==> src/rtl/fetch_exec_pkg.sv <==
// fetch_exec_pkg: state encoding and opcode constants shared by the fetch/execute core
package fetch_exec_pkg;
  typedef enum logic [2:0] {
    S_IDLE   = 3'd0,
    S_FETCH  = 3'd1,
    S_DECODE = 3'd2,
    S_EXEC   = 3'd3,
    S_MEMRD  = 3'd4
  } state_t;
  localparam logic [3:0] OP_NOP = 4'h0;
  localparam logic [3:0] OP_LDI = 4'h1;
  localparam logic [3:0] OP_LD  = 4'h2;
  localparam logic [3:0] OP_ST  = 4'h3;
  localparam logic [3:0] OP_ADD = 4'h4;
  localparam logic [3:0] OP_JMP = 4'h5;
  localparam logic [3:0] OP_JZ  = 4'h6;
  localparam logic [3:0] OP_HLT = 4'hF;
  function automatic logic needs_memrd(input logic [3:0] op);
    return op == OP_LD || op == OP_ADD;
  endfunction
endpackage

==> src/rtl/fe_pc.sv <==
// fe_pc: program counter register; clk/rst, ld_i+ld_val_i load (wins over inc_i), inc_i wraps mod 2^AW, pc_o current value
module fe_pc #(
  parameter int AW = 12
) (
  input  logic          clk,
  input  logic          rst,
  input  logic          ld_i,
  input  logic          inc_i,
  input  logic [AW-1:0] ld_val_i,
  output logic [AW-1:0] pc_o
);
  logic [AW-1:0] pc_q;
  always_ff @(posedge clk) begin
    if (rst) pc_q <= '0;
    else if (ld_i) pc_q <= ld_val_i;
    else if (inc_i) pc_q <= pc_q + AW'(1);
  end
  assign pc_o = pc_q;
endmodule

==> src/rtl/fetch_exec_core.sv <==
// fetch_exec_core: accumulator core with FETCH/DECODE/EXEC/MEMRD sequencing over a synchronous-read memory.
// Ports: clk, rst (sync, active-high), run/halt control, mem_addr/mem_wdata/mem_we/mem_rdata memory bus,
// pc/ir/acc/carry architectural state, busy (not IDLE). Optional single-step input step when FETCH_EXEC_STEP_EN is defined.
module fetch_exec_core
  import fetch_exec_pkg::*;
#(
  parameter int AW = 12,
  parameter int DW = 16
) (
  input  logic          clk,
  input  logic          rst,
  input  logic          run,
  input  logic          halt,
`ifdef FETCH_EXEC_STEP_EN
  input  logic          step,
`endif
  output logic [AW-1:0] mem_addr,
  output logic [DW-1:0] mem_wdata,
  output logic          mem_we,
  input  logic [DW-1:0] mem_rdata,
  output logic [AW-1:0] pc,
  output logic [DW-1:0] ir,
  output logic [DW-1:0] acc,
  output logic          carry,
  output logic          busy
);
  state_t        state_q, state_d;
  logic [DW-1:0] ir_q, ir_d, acc_q, acc_d;
  logic          carry_q, carry_d, step_q, step_d;
  logic [3:0]    op;
  logic [AW-1:0] addr, pc_q;
  logic          step_in, go, stop, mem_op, pc_ld;
  logic [DW:0]   sum;
`ifdef FETCH_EXEC_STEP_EN
  assign step_in = step;
`else
  assign step_in = 1'b0;
`endif
  assign op = ir_q[DW-1:DW-4];
  if (AW > DW-4) begin : g_zx
    assign addr = {{(AW-DW+4){1'b0}}, ir_q[DW-5:0]};
  end else begin : g_tr
    assign addr = ir_q[AW-1:0];
  end
  assign go     = (run || step_in) && !halt;
  // a stepped instruction always returns to IDLE, whatever run says
  assign stop   = halt || op == OP_HLT || step_q;
  assign mem_op = op == OP_LD || op == OP_ADD || op == OP_ST;
  assign pc_ld  = state_q == S_EXEC && (op == OP_JMP || (op == OP_JZ && acc_q == '0));
  assign sum    = {1'b0, acc_q} + {1'b0, mem_rdata};
  fe_pc #(.AW(AW)) u_pc (
    .clk     (clk),
    .rst     (rst),
    .ld_i    (pc_ld),
    .inc_i   (state_q == S_DECODE),
    .ld_val_i(addr),
    .pc_o    (pc_q)
  );
  always_comb begin
    state_d = state_q;
    ir_d    = ir_q;
    acc_d   = acc_q;
    carry_d = carry_q;
    step_d  = step_q;
    case (state_q)
      S_IDLE: begin
        state_d = go ? S_FETCH : S_IDLE;
        step_d  = go ? step_in : step_q;
      end
      S_FETCH:  state_d = S_DECODE;
      S_DECODE: begin
        ir_d    = mem_rdata;
        state_d = S_EXEC;
      end
      S_EXEC: begin
        acc_d   = op == OP_LDI ? {4'b0, ir_q[DW-5:0]} : acc_q;
        state_d = needs_memrd(op) ? S_MEMRD : stop ? S_IDLE : S_FETCH;
      end
      S_MEMRD: begin
        acc_d   = op == OP_ADD ? sum[DW-1:0] : mem_rdata;
        carry_d = op == OP_ADD ? sum[DW] : carry_q;
        state_d = stop ? S_IDLE : S_FETCH;
      end
      default: state_d = S_IDLE;
    endcase
  end
  always_ff @(posedge clk) begin
    if (rst) begin
      state_q <= S_IDLE;
      ir_q    <= '0;
      acc_q   <= '0;
      carry_q <= 1'b0;
      step_q  <= 1'b0;
    end else begin
      state_q <= state_d;
      ir_q    <= ir_d;
      acc_q   <= acc_d;
      carry_q <= carry_d;
      step_q  <= step_d;
    end
  end
  assign mem_addr  = (state_q == S_EXEC && mem_op) ? addr : pc_q;
  assign mem_wdata = acc_q;
  // gated by rst so a reset landing on the store cycle drops the write
  assign mem_we    = state_q == S_EXEC && op == OP_ST && !rst;
  assign pc        = pc_q;
  assign ir        = ir_q;
  assign acc       = acc_q;
  assign carry     = carry_q;
  assign busy      = state_q != S_IDLE;
endmodule

==> config.mk <==
export PLATFORM = asap7
export DESIGN_NAME = fetch_exec_core
export DESIGN_NICKNAME = d
export VERILOG_FILES = /design/src/rtl/fetch_exec_pkg.sv /design/src/rtl/fe_pc.sv /design/src/rtl/fetch_exec_core.sv
export SDC_FILE = /design/constraint.sdc
export NUM_CORES = 1
export LEC_CHECK = 0
export BUFFER_PORTS_ARGS = -buffer_cell BUFx2_ASAP7_75t_R
export CAP_MARGIN = 30
export CORE_UTILIZATION = 35
export CORNER = TC
export CTS_CLUSTER_DIAMETER = 10
export DETAILED_ROUTE_END_ITERATION = 16
export PLACE_DENSITY = 0.54
export SLEW_MARGIN = 5
export SYNTH_ARGS = -nofsm -noshare
export SYNTH_HDL_FRONTEND = slang
export SYNTH_SLANG_ARGS = --single-unit
==> constraint.sdc <==
# times in ps, capacitances in fF
create_clock -name clk -period 490 [get_ports clk]
set_input_delay 73.5 -clock clk [delete_from_list [all_inputs] [get_ports clk]]
set_output_delay 73.5 -clock clk [all_outputs]
set_load 5 [all_outputs]
==> metrics.txt <==
Clk pin slew, worst setup/hold paths=approximately 29 ps; Post-Route WL=~1600 µm; overall global routing resource usage=just over 8%; top_reg_cell synth=DFFHQNx1; cell area after synthesis=60.65 µm²; Yosys warnings=1; internal reg-to-reg setup slack=77 ps; most frequent cell after synthesis=INVx1; grt total ovfl=0; hold crit path type=in2reg; Util after Layout=roughly 40%; post-placement cell area=between 60 and 70 µm²; Clock Skews=3.632 ps; residual DRC count=0; Starting Density=between 30 and 40%; FF-to-FF Start=acc[0]$_SDFFE_PP0P_; ys async rst share=0%; core region area=170.1 µm²; crit path to=mem_addr[10]; Worst Tran Pin Value=132.9 ps; CTS Buf Count=5; Worst Reg-to-Reg Cells=10; total clock sinks=between 40 and 50; 1st-pass router iterations=4; M2 wire length=about 640 µm; Pleak=a little over 70 nW; M3 Routed Length=slightly below 800 µm; Final period util=92.78%; row count=48; initial drt markers=165; num ports=95; nets=slightly above 600; worst r2r dst=acc[14]$_SDFFE_PP0P_; register area=roughly 14 µm²; status=finished clean; Multi-input gate area=40.36 µm²; hold_ws=roughly 55 ps; DP HPWL=1250 µm; Mapped Cells=527; Critical Path AT=381 ps; Worst Path Required=roughly 420 ps; Hold Violations, Final=0; Mapped Nets=548; first-pass GRT wire length=2449 µm; post-CTS setup buffer count=0; crit path launch=state_q[1]$_SDFF_PP0_; synth top area cells=DFFHQNx1, OA211x2, AO21x1, NAND2x1, BUFx2; die width=approximately 15 µm; Highest Clock Rate=between 2 and 2.5 GHz; total negative slack=0 ps; largest net degree at the start of global routing=27; Max rail drop VDD=~1.6 mV; Hold Crit Depth=4; H-tree levels=2; # setup viols final=0; fin. max-slew vios=0; P per Cell Area=4045 nW/µm²; wire length on M4=approximately 130 µm; GPL Wtd Cong=between 0.5 and 0.6; Distinct cells, synth=44; crit start category=flop; TritonCTS clock tree=built; min Tclk post-route=454.6 ps; clock buffer depth=2; Root Driver=BUFx4; top cells by count, synth=INVx1, OA211x2, DFFHQNx1; share of cells above drive strength 1=48.05%; sequential cell area fraction in the yosys report=around 23%; die area=229.9 µm²; Layout area overhead=12.36%; crit end category=output pin; unrepaired setup endpoints after global routing=no; Vias per Instance=approximately 7.4; wire per inst=between 2 and 2.5 µm; slew margin rel.=58.46%; latest clock arrival within the worst-skew pair=roughly 60 ps; Crit Path Class=reg2out; Yosys top cell area share=a little under a quarter; area leader, netlist=DFFHQNx1; Max-cap violations=0; # fillers=~900; flops & latches, synth=48; top layer in use=M5; mean post-synth cell area=approximately 0.12 µm²; Die Ht=15.16 µm; critical path peak fanout=13; port bufs=between 90 and 100; post-route ant nets=0; antenna fix cells=0; via count=roughly 5,000; number of global-route vias before repair=4,721; Finished Cell Area=68.15 µm²
-- worst min-delay path by stage --
stage	startpoint	endpoint	slack, ps
6_report	halt	state_q[0]$_SDFF_PP0_	55
5_1_grt	halt	state_q[0]$_SDFF_PP0_	53
4_1_cts	halt	state_q[0]$_SDFF_PP0_	54
3_5_place_dp	ir[11]$_SDFFE_PP0P_	u_pc.pc_o[11]$_SDFFE_PP0P_	66
3_3_place_gp	ir[11]$_SDFFE_PP0P_	u_pc.pc_o[11]$_SDFFE_PP0P_	66
2_1_floorplan	ir[11]$_SDFFE_PP0P_	u_pc.pc_o[11]$_SDFFE_PP0P_	64
-- routing by layer --
metal  global-route usage, %  vias to the layer above
M7                         0                        -
M6                         0                        0
M5                     2.011                        0
M4                     1.984                       51
M3                     16.85                      291
M2                     19.32                     2791
M1                         -                     1967
-- stage by stage --
stage               power, mW  instances  setup slack (ps)
floorplan              0.2002        527             83.69
global placement       0.2194        677             84.14
detailed placement     0.2197        677             80.40
CTS                    0.2767        685             15.19
global route           0.2844        685             14.37
finish                 0.2756        685             35.38
-- sequential cells by signal, indices dropped and copies added (netlist names) --
name	cells
u_pc.pc_o	12
ir	16
state_q	3
carry	1
acc	16
-- layout by cell type (no fill, tap or decap), types with 2 or more instances in the layout --
| master | instances |
|---|---|
| AND4x1 | 9 |
| OAI21x1 | 11 |
| OR3x1 | 24 |
| XNOR2x2 | 17 |
| INVx1 | 53 |
| INVx2 | 9 |
| AND3x1 | 12 |
| AO21x1 | 44 |
| AOI21x1 | 8 |
| NOR2x1 | 20 |
| NAND2x1 | 37 |
| AO32x1 | 5 |
| OR5x1 | 4 |
| XOR2x2 | 3 |
| MAJx2 | 5 |
| AO22x1 | 5 |
| OR4x1 | 11 |
| OA31x2 | 5 |
| AND2x2 | 28 |
| AO211x2 | 3 |
| BUFx3 | 4 |
| OA222x2 | 2 |
| AO221x1 | 2 |
| BUFx2 | 94 |
| OA21x2 | 27 |
| AOI211x1 | 5 |
| DFFHQNx1 | 48 |
| OA22x2 | 3 |
| OR2x2 | 17 |
| INVx3 | 4 |
| BUFx4 | 5 |
| NAND3x1 | 2 |
| AND5x1 | 2 |
| OA211x2 | 49 |
-- final cells by class --
cell class	count	share of cell area (%)
multi-input combinational	371	59.22
sequential	48	20.54
timing repair buffer	99	10.78
inverter	63	4.279
tap	96	4.108
clock buffer	5	0.7488
clock inverter	3	0.3209
-- what timing repair did --
action	CTS	global route
hold buffers	0	0
setup endpoints to repair	0	12
resized for setup	0	1
-- cells by family (layout without fill, tap and decap cells) --
group,after synthesis,count (layout),share of synthesized area (%)
simple gates,170,170,25.77
fa+ha+maj,6,6,1.418
compound gates,174,174,33.68
buf+inv,108,170,10.48
flops,48,48,23.08
xor+xnor,21,21,5.577
-- power breakdown --
group / switching (mW) / leakage (nW) / internal, mW
combinational: 0.0503 / 59.5 / 0.0315
clock: 0.0403 / 0.827 / 0.0212
sequential: 0.00688 / 10.6 / 0.125
-- worst max-delay path, stage by stage (launching register included) --
cell and delay (ps):
DFFHQNx1 74, INVx1 25, AND5x1 60, NAND2x1 49
NAND2x2 50, OA21x2 32, BUFx2 27
Power figures use the tool's default switching activity.
